[config.mk]
export PLATFORM = asap7
export DESIGN_NAME = part_mode_debin
export DESIGN_NICKNAME = d
export VERILOG_FILES = /design/src/rtl/hevc_bin_pkg.sv /design/src/rtl/part_mode_debin.sv
export SDC_FILE = /design/constraint.sdc
export NUM_CORES = 1
export LEC_CHECK = 0
export ABC_AREA = 1
export BUFFER_PORTS_ARGS = -buffer_cell BUFx4_ASAP7_75t_R
export CORE_ASPECT_RATIO = 1.4
export CORE_MARGIN = 1.5
export CORE_UTILIZATION = 50
export CORNER = WC
export DETAILED_ROUTE_END_ITERATION = 12
export PLACE_DENSITY = 0.74
export SLEW_MARGIN = 10
export SYNTH_ARGS = -nofsm -noshare
export SYNTH_HDL_FRONTEND = slang
export SYNTH_SLANG_ARGS = --single-unit
[constraint.sdc]
# times in ps, capacitances in fF
create_clock -name clk -period 530 [get_ports clk]
set_input_delay 79.5 -clock clk [delete_from_list [all_inputs] [get_ports clk]]
set_output_delay 79.5 -clock clk [all_outputs]
set_load 10 [all_outputs]
[src/rtl/hevc_bin_pkg.sv]
// rtl/hevc_bin_pkg.sv - shared HEVC part_mode binarization types and constants
package hevc_bin_pkg;

  typedef enum logic [2:0] {
    PART_2NX2N = 3'd0,
    PART_2NXN  = 3'd1,
    PART_NX2N  = 3'd2,
    PART_NXN   = 3'd3,
    PART_2NXNU = 3'd4,
    PART_2NXND = 3'd5,
    PART_NLX2N = 3'd6,
    PART_NRX2N = 3'd7
  } part_mode_e;

  typedef enum logic [1:0] {
    ST_IDLE   = 2'd0,
    ST_DECODE = 2'd1,
    ST_FINISH = 2'd2
  } debin_state_e;

  // Bin-tree shape chosen once per request from the captured configuration
  typedef enum logic [1:0] {
    CLS_INTRA_MIN   = 2'd0,
    CLS_INTER_SHORT = 2'd1,
    CLS_INTER_NXN   = 2'd2,
    CLS_INTER_AMP   = 2'd3
  } bin_class_e;

  localparam logic PRED_INTRA = 1'b0;
  localparam logic PRED_INTER = 1'b1;

endpackage

[src/rtl/part_mode_debin.sv]
// rtl/part_mode_debin.sv - part_mode syntax element de-binarizer
module part_mode_debin
  import hevc_bin_pkg::*;
(
  input  logic       clk,
  input  logic       rst_n,
  input  logic       start,
  input  logic [7:0] cu_size,
  input  logic [7:0] min_cu_size,
  input  logic       amp_enable,
  input  logic       pred_mode,
  input  logic       bin_valid,
  input  logic       bin_in,
  output logic       bin_ready,
  output logic [2:0] part_mode,
  output logic [2:0] bin_count,
  output logic       done,
  output logic       error
);

  debin_state_e state;
  bin_class_e   cls;
  bin_class_e   start_cls;
  logic [1:0]   bin_idx;
  logic [1:0]   bins_seen;
  logic         start_err;
  logic         start_direct;
  logic         dec_final;
  part_mode_e   dec_mode;

  always_comb begin
    start_err    = cu_size < min_cu_size;
    start_direct = start_err || (pred_mode == PRED_INTRA && cu_size > min_cu_size);
    if (pred_mode == PRED_INTRA)
      start_cls = CLS_INTRA_MIN;
    else if (cu_size == min_cu_size)
      start_cls = (cu_size == 8'd8) ? CLS_INTER_SHORT : CLS_INTER_NXN;
    else if (amp_enable)
      start_cls = CLS_INTER_AMP;
    else
      start_cls = CLS_INTER_SHORT;
  end

  // bins_seen[0] is the previous bin, bins_seen[1] the one before it
  always_comb begin
    dec_final = 1'b1;
    dec_mode  = PART_2NX2N;
    if (cls == CLS_INTRA_MIN) begin
      dec_mode = bin_in ? PART_2NX2N : PART_NXN;
    end else if (bin_idx == 2'd0) begin
      dec_final = bin_in;
    end else begin
      case (cls)
        CLS_INTER_SHORT: dec_mode = bin_in ? PART_2NXN : PART_NX2N;
        CLS_INTER_NXN: begin
          if (bin_idx == 2'd1) begin
            dec_final = bin_in;
            dec_mode  = PART_2NXN;
          end else begin
            dec_mode = bin_in ? PART_NX2N : PART_NXN;
          end
        end
        default: begin
          if (bin_idx == 2'd1) begin
            dec_final = 1'b0;
          end else if (bin_idx == 2'd2) begin
            dec_final = bin_in;
            dec_mode  = bins_seen[0] ? PART_2NXN : PART_NX2N;
          end else if (bins_seen[1]) begin
            dec_mode = bin_in ? PART_2NXND : PART_2NXNU;
          end else begin
            dec_mode = bin_in ? PART_NRX2N : PART_NLX2N;
          end
        end
      endcase
    end
  end

  always_ff @(posedge clk or negedge rst_n) begin
    if (!rst_n) begin
      state     <= ST_IDLE;
      cls       <= CLS_INTRA_MIN;
      bin_idx   <= 2'd0;
      bins_seen <= 2'd0;
      bin_ready <= 1'b0;
      done      <= 1'b0;
      error     <= 1'b0;
      part_mode <= 3'd0;
      bin_count <= 3'd0;
    end else begin
      done <= 1'b0;
      case (state)
        ST_IDLE: begin
          if (start) begin
            cls       <= start_cls;
            bin_idx   <= 2'd0;
            bins_seen <= 2'd0;
            error     <= start_err;
            part_mode <= PART_2NX2N;
            bin_count <= 3'd0;
            if (start_direct) begin
              state <= ST_FINISH;
              done  <= 1'b1;
            end else begin
              state     <= ST_DECODE;
              bin_ready <= 1'b1;
            end
          end
        end
        ST_DECODE: begin
          if (bin_valid) begin
            bins_seen <= {bins_seen[0], bin_in};
            bin_idx   <= bin_idx + 2'd1;
            if (dec_final) begin
              state     <= ST_FINISH;
              bin_ready <= 1'b0;
              done      <= 1'b1;
              part_mode <= dec_mode;
              bin_count <= {1'b0, bin_idx} + 3'd1;
            end
          end
        end
        default: state <= ST_IDLE;
      endcase
    end
  end

endmodule

==> results.sh, run 1 <==
export IMPL_htreeDepth=1
export IMPL_comb_power_share_pct=58.7
export IMPL_ys_top_cells_by_area="DFFASRHQNx1, OAI21x1, NAND2x1, INVx1, NOR2x1"
export IMPL_crit_chain="INVx3 > NAND2x2 > AND2x4 > INVx3 > OR2x2 > AOI21x1 > AOI21x1 > NAND2x2 > OAI21x1"
export IMPL_grt_pass1_vias=1566
export IMPL_numCtsBuffers=3
export IMPL_die_area_um2=88.9
export IMPL_synth_compound_area_share_pct=23.8
export IMPL_critical_path_class="reg2reg"
export IMPL_root_buffer="BUFx2"
export IMPL_n_fill_cell=245
export IMPL_yosys_most_used_dff="DFFASRHQNx1"
export IMPL_dieHeight_um=10.6
export IMPL_grt_max_degree=18
export IMPL_power_density_nw_per_um2=5430
export IMPL_gp_congestion=0.519
export IMPL_core_area_um2=39.0
export IMPL_antenna_cells_inserted=0
export IMPL_grt_pass1_wl_um=669
export IMPL_slew_viol_final=0
export IMPL_cp_end_kind="register"
export IMPL_synth_top_cell_area_share_pct=31.5
export IMPL_area_delta_synth_final_pct=27.7
export IMPL_ys_seq_elements=17
export IMPL_clk_path_buf_depth=2
export IMPL_slowest_delay_ps=138
export IMPL_tightest_slew_ps=216
export IMPL_critPathBufInv=2
export IMPL_io_pins=32
export IMPL_dr_wl_m3_um=243
export IMPL_clk_latency_ps=66
export IMPL_power_frac_clock_pct=14.0
export IMPL_seqPwrFrac_pct=27.2
export IMPL_cap_violations=0
export IMPL_cts_tree="built"
export IMPL_path_clk_slew_ps=46
export IMPL_rsz0062_at_grt="no"
export IMPL_skew_ps=5.40
export IMPL_setup_viol=0
export IMPL_p_leak_nw=278
export IMPL_dp_hpwl_um=368
export IMPL_grtUsageTotal_pct=5.92
export IMPL_synthSimpleGateAreaFrac_pct=29.5
export IMPL_io_buffers=31
export IMPL_m4_length_um=25
export IMPL_fin_crit_sh_pct=89.3
export IMPL_synthXorXnorAreaFrac_pct=5.48
export IMPL_hold_ws_ps=13.2
export IMPL_cp_top_family="compound AO/OA/AOI/OAI gates"
export IMPL_start_util_pct=52.6
export IMPL_synth_top_cells_by_count="INVx1, OAI21x1, DFFASRHQNx1"
export IMPL_crit_path_start_kind="register"
export IMPL_critPathMaxFanout=10
export IMPL_first_pass_iters=2
export IMPL_routed_wl_um=398
export IMPL_crit_required_ps=568
export IMPL_grt_use_m4_pct=1.37
export IMPL_status="finished, final reports clean"
export IMPL_max_freq_mhz=2110
export IMPL_synth_comb_area_leader="simple AND/OR/NAND/NOR gates"
export IMPL_post_cts_setup_buffer_count=0
export IMPL_gr_total_overflow=0
export IMPL_cts_sinks=17
export IMPL_post_route_drc_count=0
export IMPL_switchingPower_uw=68.2
export IMPL_wire_per_inst_um=1.47
export IMPL_drtIter0Drc=11
export IMPL_syn_area_um2=20.5
export IMPL_cts_resized=0
export IMPL_yosysSeqAreaShare_pct=31.5
export IMPL_post_route_util_pct=67.1
export IMPL_worst_hold_path_type="in2async"
export IMPL_avgSynthCellArea_um2=0.123
export IMPL_finalCriticalPeriod_ps=473
export IMPL_cp_arrival_ps=511
export IMPL_die_x_um=8.41
export IMPL_antenna_left=0
export IMPL_wl_m2_um=102
export IMPL_nNetsFinal=241
export IMPL_grt_util_m2_pct=8.81
export IMPL_drive_gt1_share_pct=32.3
export IMPL_crit_slowest_cell="DFFASRHQNx1"
export IMPL_tns_ps=0
export IMPL_synth_top_area_cell="DFFASRHQNx1"
export IMPL_routed_via_density=5.38
export IMPL_sw_frac_of_total_pct=48.0
export IMPL_async_flop_share_pct=100
export IMPL_finalHoldViolations=0
export IMPL_yosysMostFrequentCell="INVx1"
export IMPL_busiest_layer="M3"
export IMPL_post_synth_num_cell_types=26
export IMPL_synth_fa_ha_area_share_pct=0
export IMPL_relSlewSlack_pct=32.6
export IMPL_ys_warnings_count=1
export IMPL_rows=27
export IMPL_vias=1459
export IMPL_gr_usage_m3_pct=14.6
export IMPL_cts_hold_buf=0
export IMPL_intPower_uw=73.5
export IMPL_netlist_instances=167
export IMPL_vdd_ir_drop_max_uv=2630
## final cells by class
cell class              instances  area [µm²]  area share [%]
inverters                      36        1.69            6.47
tie cells                      17       0.744            2.84
repair buffers                 32        3.24            12.4
multi-input cells             111        12.0            46.0
clock buffers                   4       0.423            1.62
well taps                      54        1.57            6.02
flip-flops and latches         17        6.44            24.6
## cells in the final DEF, fill, tap and decap left out, types with 3 or more instances in the layout
master / synthesis / final
AND2x2: 5 / 5
AND3x1: 8 / 8
AO21x1: 6 / 6
AOI21x1: 9 / 9
BUFx2: 0 / 4
BUFx4: 0 / 31
DFFASRHQNx1: 17 / 17
INVx1: 30 / 30
INVx2: 4 / 4
NAND2x1: 16 / 16
NAND2x2: 6 / 6
NOR2x1: 15 / 15
NOR2x2: 3 / 3
OA21x2: 3 / 3
OAI21x1: 21 / 21
OAI22x1: 3 / 3
TIEHIx1: 1 / 17
XNOR2x2: 7 / 7
## layer usage
metal | part of all wire [%] | vias to the layer above
M1 | - | 607
M2 | 26 | 770
M3 | 61 | 62
M4 | 6.3 | 20
M5 | 6.5 | 0
M6 | 0 | 0
M7 | 0 | -
## worst register-to-register path, stage delays in order, from the launching register on
cell         delay [ps]
DFFASRHQNx1         138
INVx3                29
NAND2x2              24
AND2x4               42
INVx3                12
OR2x2                26
AOI21x1              19
AOI21x1             103
NAND2x2              33
OAI21x1              18
## final timing paths
| kind | start | to | slack (ps) | cells past startpoint |
|---|---|---|---|---|
| worst min register to register | part_mode[0] | part_mode[0] | 81 | 1 |
| max in group asynchronous | rst_n | part_mode[0] | 490 | 1 |
| worst max register to register | cls[0] | bin_count[1] | 57 | 9 |
| worst max-delay path | cls[0] | bin_count[1] | 57 | 9 |
| min in group clk | pred_mode | state[0] | 60 | 3 |
| worst min-delay path | rst_n | state[1] | 13 | 1 |
## registers in the layout, summed over array words and instances, names as in the netlist
name       flops
error          1
state          2
bin_ready      1
done           1
bins_seen      2
bin_count      3
part_mode      3
cls            2
bin_idx        2
## power groups by stage
stage	clock network, mW	logic (mW)	registers, mW
after floorplan	0	0.0679	0.0394
after global placement	0	0.0827	0.0393
after detailed placement	0	0.0837	0.0394
after CTS	0.0204	0.0838	0.0387
after global routing	0.0213	0.0871	0.0392
final	0.0199	0.0834	0.0387
## through the flow
step | worst slack [ps] | cells | power (mW) | area [µm²]
floorplan | 124 | 183 | 0.107 | 21.2
global placement | 66.2 | 267 | 0.122 | 25.7
detailed placement | 58.5 | 267 | 0.123 | 25.7
CTS | 57.2 | 271 | 0.143 | 26.2
global route | 35.4 | 271 | 0.148 | 26.2
finish | 56.7 | 271 | 0.142 | 26.2
## cell families after synthesis
kind of cell,after synthesis
flip-flops,17
other,1
AO/OA/AOI/OAI,43
buffers and inverters,38
XOR/XNOR,7
AND/OR/NAND/NOR,61
Note: power is estimated with default switching activity, not from simulation.
==> run 2: changes to the inputs <==
Settings changed: ABC_AREA 1 to not set, PLACE_DENSITY 0.74 to 0.75.
==> run 2 against run 1 <==
Via count decreased by 7.3%. Sequential power fell by 8.5%. Register-to-register slack gained 42 ps. Final cell count decreased by 13%. Sequential share of layout area up 3.1 points. Die area fell by 7.9%. Wire length down 9.0%. Power fell by 22%.
==> results.sh, run 2 <==
export IMPL_totalPowerFinal_uw=110
export IMPL_finalHoldViolations=0
export IMPL_synth_top_cell_area_share_pct=35.5
export IMPL_cpMostUsedCell="OA211x2"
export IMPL_routed_wl_um=362
export IMPL_io_pins=32
export IMPL_core_area_um2=34.3
export IMPL_start_util_pct=52.9
export IMPL_cts_hold_buf=0
export IMPL_worstSetupEndpoint="bin_count[1]"
export IMPL_avgSynthCellArea_um2=0.128
export IMPL_critical_path_class="reg2reg"
export IMPL_routed_via_density=5.75
export IMPL_place_ws_ps=99.3
export IMPL_io_buffers=31
export IMPL_htreeDepth=1
export IMPL_dieHeight_um=10.1
export IMPL_rows=25
export IMPL_r2r_end="bin_count[1]"
export IMPL_reg_top3="bin_count x3, part_mode x3"
export IMPL_die_x_um=8.09
export IMPL_cp_top_family="compound AO/OA/AOI/OAI gates"
export IMPL_drtIter0Drc=36
export IMPL_setup_viol=0
export IMPL_power_frac_clock_pct=18.3
export IMPL_hold_ws_ps=12.5
export IMPL_relSlewSlack_pct=63.5
export IMPL_nNetsFinal=209
export IMPL_ys_top_cells_by_area="DFFASRHQNx1, INVx1, XNOR2x2, AND2x2, AO21x1"
export IMPL_dr_wl_m3_um=202
export IMPL_crit_path_start_kind="register"
export IMPL_async_flop_share_pct=100
export IMPL_rsz0062_at_grt="no"
export IMPL_switchingPower_uw=46.7
export IMPL_crit_chain="INVx1 > AO211x2 > OA211x2 > OR2x2 > OA211x2 > AO21x2"
export IMPL_final_cell_mix="BUFx4, INVx1, DFFASRHQNx1, TIEHIx1, AND2x2"
export IMPL_slew_viol_final=0
export IMPL_critPathMaxFanout=10
export IMPL_intPower_uw=63.1
export IMPL_ys_warnings_count=1
export IMPL_startpoint="bin_idx[0]"
export IMPL_path_depth=6
export IMPL_synth_top_area_cell="DFFASRHQNx1"
export IMPL_clk_path_buf_depth=2
export IMPL_post_route_util_pct=67.7
export IMPL_path_clk_slew_ps=48
export IMPL_numCtsBuffers=3
export IMPL_final_cell_area_um2=23.2
export IMPL_postPlaceCellArea_um2=22.8
export IMPL_seqPwrFrac_pct=32.2
export IMPL_wl_m2_um=113
export IMPL_power_density_nw_per_um2=4740
export IMPL_p_leak_nw=243
export IMPL_status="finished, final reports clean"
export IMPL_n_fill_cell=195
export IMPL_antenna_left=0
export IMPL_root_buffer="BUFx2"
export IMPL_first_pass_iters=3
export IMPL_grt_pass1_vias=1333
export IMPL_r2r_cells=6
export IMPL_post_cts_setup_buffer_count=0
export IMPL_synth_top_cells_by_count="INVx1, DFFASRHQNx1, AND2x2"
export IMPL_dp_cells=231
export IMPL_crit_slowest_cell="DFFASRHQNx1"
export IMPL_clk_latency_ps=66
export IMPL_grtUsageTotal_pct=5.61
export IMPL_finalCriticalPeriod_ps=431
export IMPL_grt_pass1_wl_um=596
export IMPL_max_freq_mhz=2320
export IMPL_post_synth_num_cell_types=30
export IMPL_post_route_drc_count=0
export IMPL_yosysMostFrequentCell="INVx1"
export IMPL_cp_arrival_ps=499
export IMPL_fin_crit_sh_pct=81.3
export IMPL_vdd_ir_drop_max_uv=2240
export IMPL_grt_max_degree=18
export IMPL_vias=1352
export IMPL_r2r_slack_ps=99
export IMPL_r2r_start="bin_idx[0]"
export IMPL_final_common_cell="BUFx4"
export IMPL_die_area_um2=81.9
export IMPL_dp_hpwl_um=316
export IMPL_cts_tree="built"
export IMPL_cts_resized=0
export IMPL_antenna_cells_inserted=0
export IMPL_comb_power_share_pct=49.5
export IMPL_tightest_slew_ps=117
export IMPL_area_delta_synth_final_pct=27.9
export IMPL_slowest_delay_ps=139
export IMPL_crit_required_ps=597
export IMPL_yosys_most_used_dff="DFFASRHQNx1"
export IMPL_worst_hold_path_type="in2async"
export IMPL_wire_per_inst_um=1.54
export IMPL_cts_sinks=17
export IMPL_m4_length_um=38
export IMPL_sw_frac_of_total_pct=42.4
export IMPL_tns_ps=0
export IMPL_netlist_instances=142
export IMPL_cap_violations=0
export IMPL_final_cell_count_no_fill=235
export IMPL_critPathBufInv=1
export IMPL_yosysSeqAreaShare_pct=35.5
export IMPL_gp_congestion=0.502
export IMPL_syn_area_um2=18.1
export IMPL_ys_seq_elements=17
export IMPL_drive_gt1_share_pct=38.4
export IMPL_gr_total_overflow=0
export IMPL_cp_end_kind="register"
export IMPL_skew_ps=5.89
export IMPL_fin_ws_ps=98.8
run 2: changes by cell type in the layout (fill, tap and decap cells not counted), sizes merged, moves of 5 or more:
cell	previous run	this run
OAI21	21	5
OA211	0	5
AO32	0	6
INV	36	29
AOI21	9	2
NAND2	22	4
NOR2	18	4
AND2	6	11
run 2: worst min path at each step:
stage,start,end,cells past startpoint
floorplan,rst_n,bin_count[0],0
global placement,error,error,1
detailed placement,error,error,1
CTS,rst_n,done,1
global route,rst_n,state[0],1
finish,rst_n,state[0],1
run 2: routing by layer:
| layer | GRT usage, % | vias up | share of wire (%) |
|---|---|---|---|
| M1 | - | 551 | - |
| M2 | 9.58 | 718 | 31 |
| M3 | 12.9 | 73 | 56 |
| M4 | 2.22 | 10 | 10 |
| M5 | 2.24 | 0 | 2.5 |
| M6 | 0 | 0 | 0 |
| M7 | 0 | - | 0 |
run 2: final cells by class:
class | instances | area, µm² | area share [%]
clock buffer | 4 | 0.423 | 1.82
inverter | 29 | 1.30 | 5.59
multi-input combinational | 87 | 9.67 | 41.7
sequential | 17 | 6.44 | 27.8
tap | 50 | 1.46 | 6.29
tie | 17 | 0.744 | 3.21
timing repair buffer | 31 | 3.16 | 13.6
run 2: power groups by stage:
| stage | clock, mW | combinational, mW | sequential, mW |
|---|---|---|---|
| final | 0.0201 | 0.0545 | 0.0354 |
| after global routing | 0.0213 | 0.0568 | 0.0358 |
| after CTS | 0.0202 | 0.0548 | 0.0354 |
| after detailed placement | 0 | 0.0546 | 0.0361 |
| after global placement | 0 | 0.0540 | 0.0359 |
| after floorplan | 0 | 0.0448 | 0.0342 |
run 2: worst register-to-register path, stage by stage, from the launching register on:
cell and delay [ps]:
DFFASRHQNx1 139, INVx1 55, AO211x2 47, OA211x2 59, OR2x2 39, OA211x2 55
AO21x2 39
run 2: cell families (layout without fill, tap and decap cells):
| logic type | count (synthesis) | in the layout | share of synthesized area, % |
|---|---|---|---|
| AO/OA/AOI/OAI | 41 | 41 | 27.3 |
| AND/OR/NAND/NOR | 37 | 37 | 18.3 |
| flip-flops | 17 | 17 | 35.5 |
| adder cells (fa/ha/maj) | 2 | 2 | 1.45 |
| XOR/XNOR | 7 | 7 | 6.19 |
| buffers and inverters | 37 | 64 | 10.9 |
| other | 1 | 17 | 0.241 |
==> run 3: changes to the inputs <==
Settings changed: ABC_AREA set to 1, PLACE_DENSITY 0.75 to 0.76.
Clock period 530 ps to 353 ps, I/O delays scaled along.
==> run 3 against run 2 <==
The run now ends with negative setup slack unresolved. Combinational power rose to 3.0 times the previous value. Count of clock-buffer cells in the layout did not move. Non-clock buffer count rose by 36. First-iteration DRC count fell by 8.3%. Sequential share of layout area fell by 5.8 points. Global-route usage rose by 0.73 points. Power rose by 130%. Critical path type unchanged. Largest cell class unchanged.
==> results.sh, run 3 (synthesized netlist as in run 1, its figures left out) <==
export IMPL_status="finished, violations left"
export IMPL_violations="negative setup slack"
export IMPL_area_delta_synth_final_pct=43.1
export IMPL_critical_path_class="reg2reg"
export IMPL_skew_ps=5.91
export IMPL_io_pins=32
export IMPL_totalPowerFinal_uw=249
export IMPL_setup_viol=10
export IMPL_grtUsageTotal_pct=6.34
export IMPL_switchingPower_uw=112
export IMPL_max_freq_mhz=2580
export IMPL_die_area_um2=88.9
export IMPL_cp_end_kind="register"
export IMPL_drtIter0Drc=33
export IMPL_crit_required_ps=391
export IMPL_dieHeight_um=10.6
export IMPL_cap_violations=0
export IMPL_dp_hpwl_um=385
export IMPL_htreeDepth=1
export IMPL_crit_path_start_kind="register"
export IMPL_root_buffer="BUFx2"
export IMPL_grt_pass1_wl_um=731
export IMPL_clk_latency_ps=66
export IMPL_relSlewSlack_pct=74.2
export IMPL_power_frac_clock_pct=12.3
export IMPL_numCtsBuffers=3
export IMPL_postPlaceCellArea_um2=28.1
export IMPL_clk_path_buf_depth=2
export IMPL_vias=1626
export IMPL_critPathMaxFanout=7
export IMPL_grt_max_degree=18
export IMPL_reg_top3="bin_count x3, part_mode x3"
export IMPL_comb_power_share_pct=64.8
export IMPL_nNetsFinal=276
export IMPL_finalHoldViolations=0
export IMPL_fin_ws_ps=-35.2
export IMPL_intPower_uw=137
export IMPL_rows=27
export IMPL_final_cell_count_no_fill=306
export IMPL_tightest_slew_ps=82.4
export IMPL_fin_crit_sh_pct=110
export IMPL_finalCriticalPeriod_ps=388
export IMPL_gr_total_overflow=0
export IMPL_cts_tree="built"
export IMPL_r2r_cells=10
export IMPL_antenna_left=0
export IMPL_io_buffers=31
export IMPL_p_leak_nw=344
export IMPL_seqPwrFrac_pct=22.9
export IMPL_power_density_nw_per_um2=8480
export IMPL_path_clk_slew_ps=47
export IMPL_post_route_util_pct=75.2
export IMPL_post_route_drc_count=0
export IMPL_first_pass_iters=3
export IMPL_final_common_cell="BUFx4"
export IMPL_routed_via_density=5.31
export IMPL_final_cell_area_um2=29.3
export IMPL_slowest_delay_ps=124
export IMPL_dp_cells=295
export IMPL_rsz0062_at_grt="yes"
export IMPL_n_fill_cell=222
export IMPL_crit_slowest_cell="DFFASRHQNx1"
export IMPL_cts_sinks=17
export IMPL_final_cell_mix="BUFx4, INVx1, BUFx2, OAI21x1"
export IMPL_tns_ps=-303
export IMPL_start_util_pct=52.6
export IMPL_slew_viol_final=0
export IMPL_routed_wl_um=421
export IMPL_drive_gt1_share_pct=43.3
export IMPL_crit_chain="INVx2 > NAND2x2 > AND2x4 > INVx3 > OR2x2 > AOI21x1 > AOI21x1 > BUFx6f > NAND2x2 > OAI21x1"
export IMPL_grt_pass1_vias=1757
export IMPL_worst_hold_path_type="in2async"
export IMPL_wire_per_inst_um=1.38
export IMPL_core_area_um2=39.0
export IMPL_die_x_um=8.41
export IMPL_gp_congestion=0.517
export IMPL_cp_arrival_ps=426
export IMPL_vdd_ir_drop_max_uv=4520
export IMPL_sw_frac_of_total_pct=44.9
export IMPL_antenna_cells_inserted=0
## run 3: final cells by class
class                      count  area, µm²  area share (%)
multi-input combinational    111       12.2            41.5
sequential                    17       6.44            22.0
tie                           17      0.744            2.54
clock buffer                   4      0.423            1.44
timing repair buffer          67       6.24            21.3
tap                           54       1.57            5.37
inverter                      36       1.72            5.87
## run 3: what timing repair did
item | CTS | global route
hold buffers | 1 | 0
pin swaps | 6 | 5
cloned | 0 | 0
setup buffers | 4 | 2
gates resized for setup | 3 | 6
endpoints found under the setup margin | 13 | 14
hold endpoints to repair | 17 | 0
## run 3: stage by stage
step                setup WS, ps  hold WS [ps]
floorplan                  -51.0          24.7
global placement           -28.5          67.9
detailed placement         -37.1          68.1
CTS                        -33.6          8.50
global route               -49.1          6.15
finish                     -35.2          8.07
## run 3: metal layers
layer / track usage, % / routed length, µm / up-vias
M1: - / - / 677
M2: 9.89 / 118 / 885
M3: 15.7 / 259 / 46
M4: 2.03 / 25 / 18
M5: 2.49 / 17 / 0
M6: 0 / 0 / 0
M7: 0 / 0 / -
## run 3: critical path: cells and delay by family, from the launching register on
kind	cells	cell delay, ps
buffers and inverters	3	83
DFF	1	124
AOI/OAI and AO/OA	3	58
and+or+nand+nor	4	94
## run 3: path summary, 6_finish.rpt
| kind | slack, ps | endpoint | from |
|---|---|---|---|
| max in group asynchronous | 317 | part_mode[2] | rst_n |
| hold / removal | 8 | bins_seen[0] | rst_n |
| min in group clk | 32 | state[0] | pred_mode |
| hold reg to reg | 82 | part_mode[0] | part_mode[0] |
| setup reg to reg | -35 | part_mode[2] | cls[1] |
| setup / recovery | -35 | part_mode[2] | cls[1] |
## run 3: power by group through the flow
stage / Sequential, mW / Clock (mW) / Combinational (mW)
finish: 0.0569 / 0.0305 / 0.161
global route: 0.0575 / 0.0321 / 0.168
CTS: 0.0569 / 0.0309 / 0.157
detailed placement: 0.0581 / 0 / 0.151
global placement: 0.0578 / 0 / 0.149
floorplan: 0.0592 / 0 / 0.102
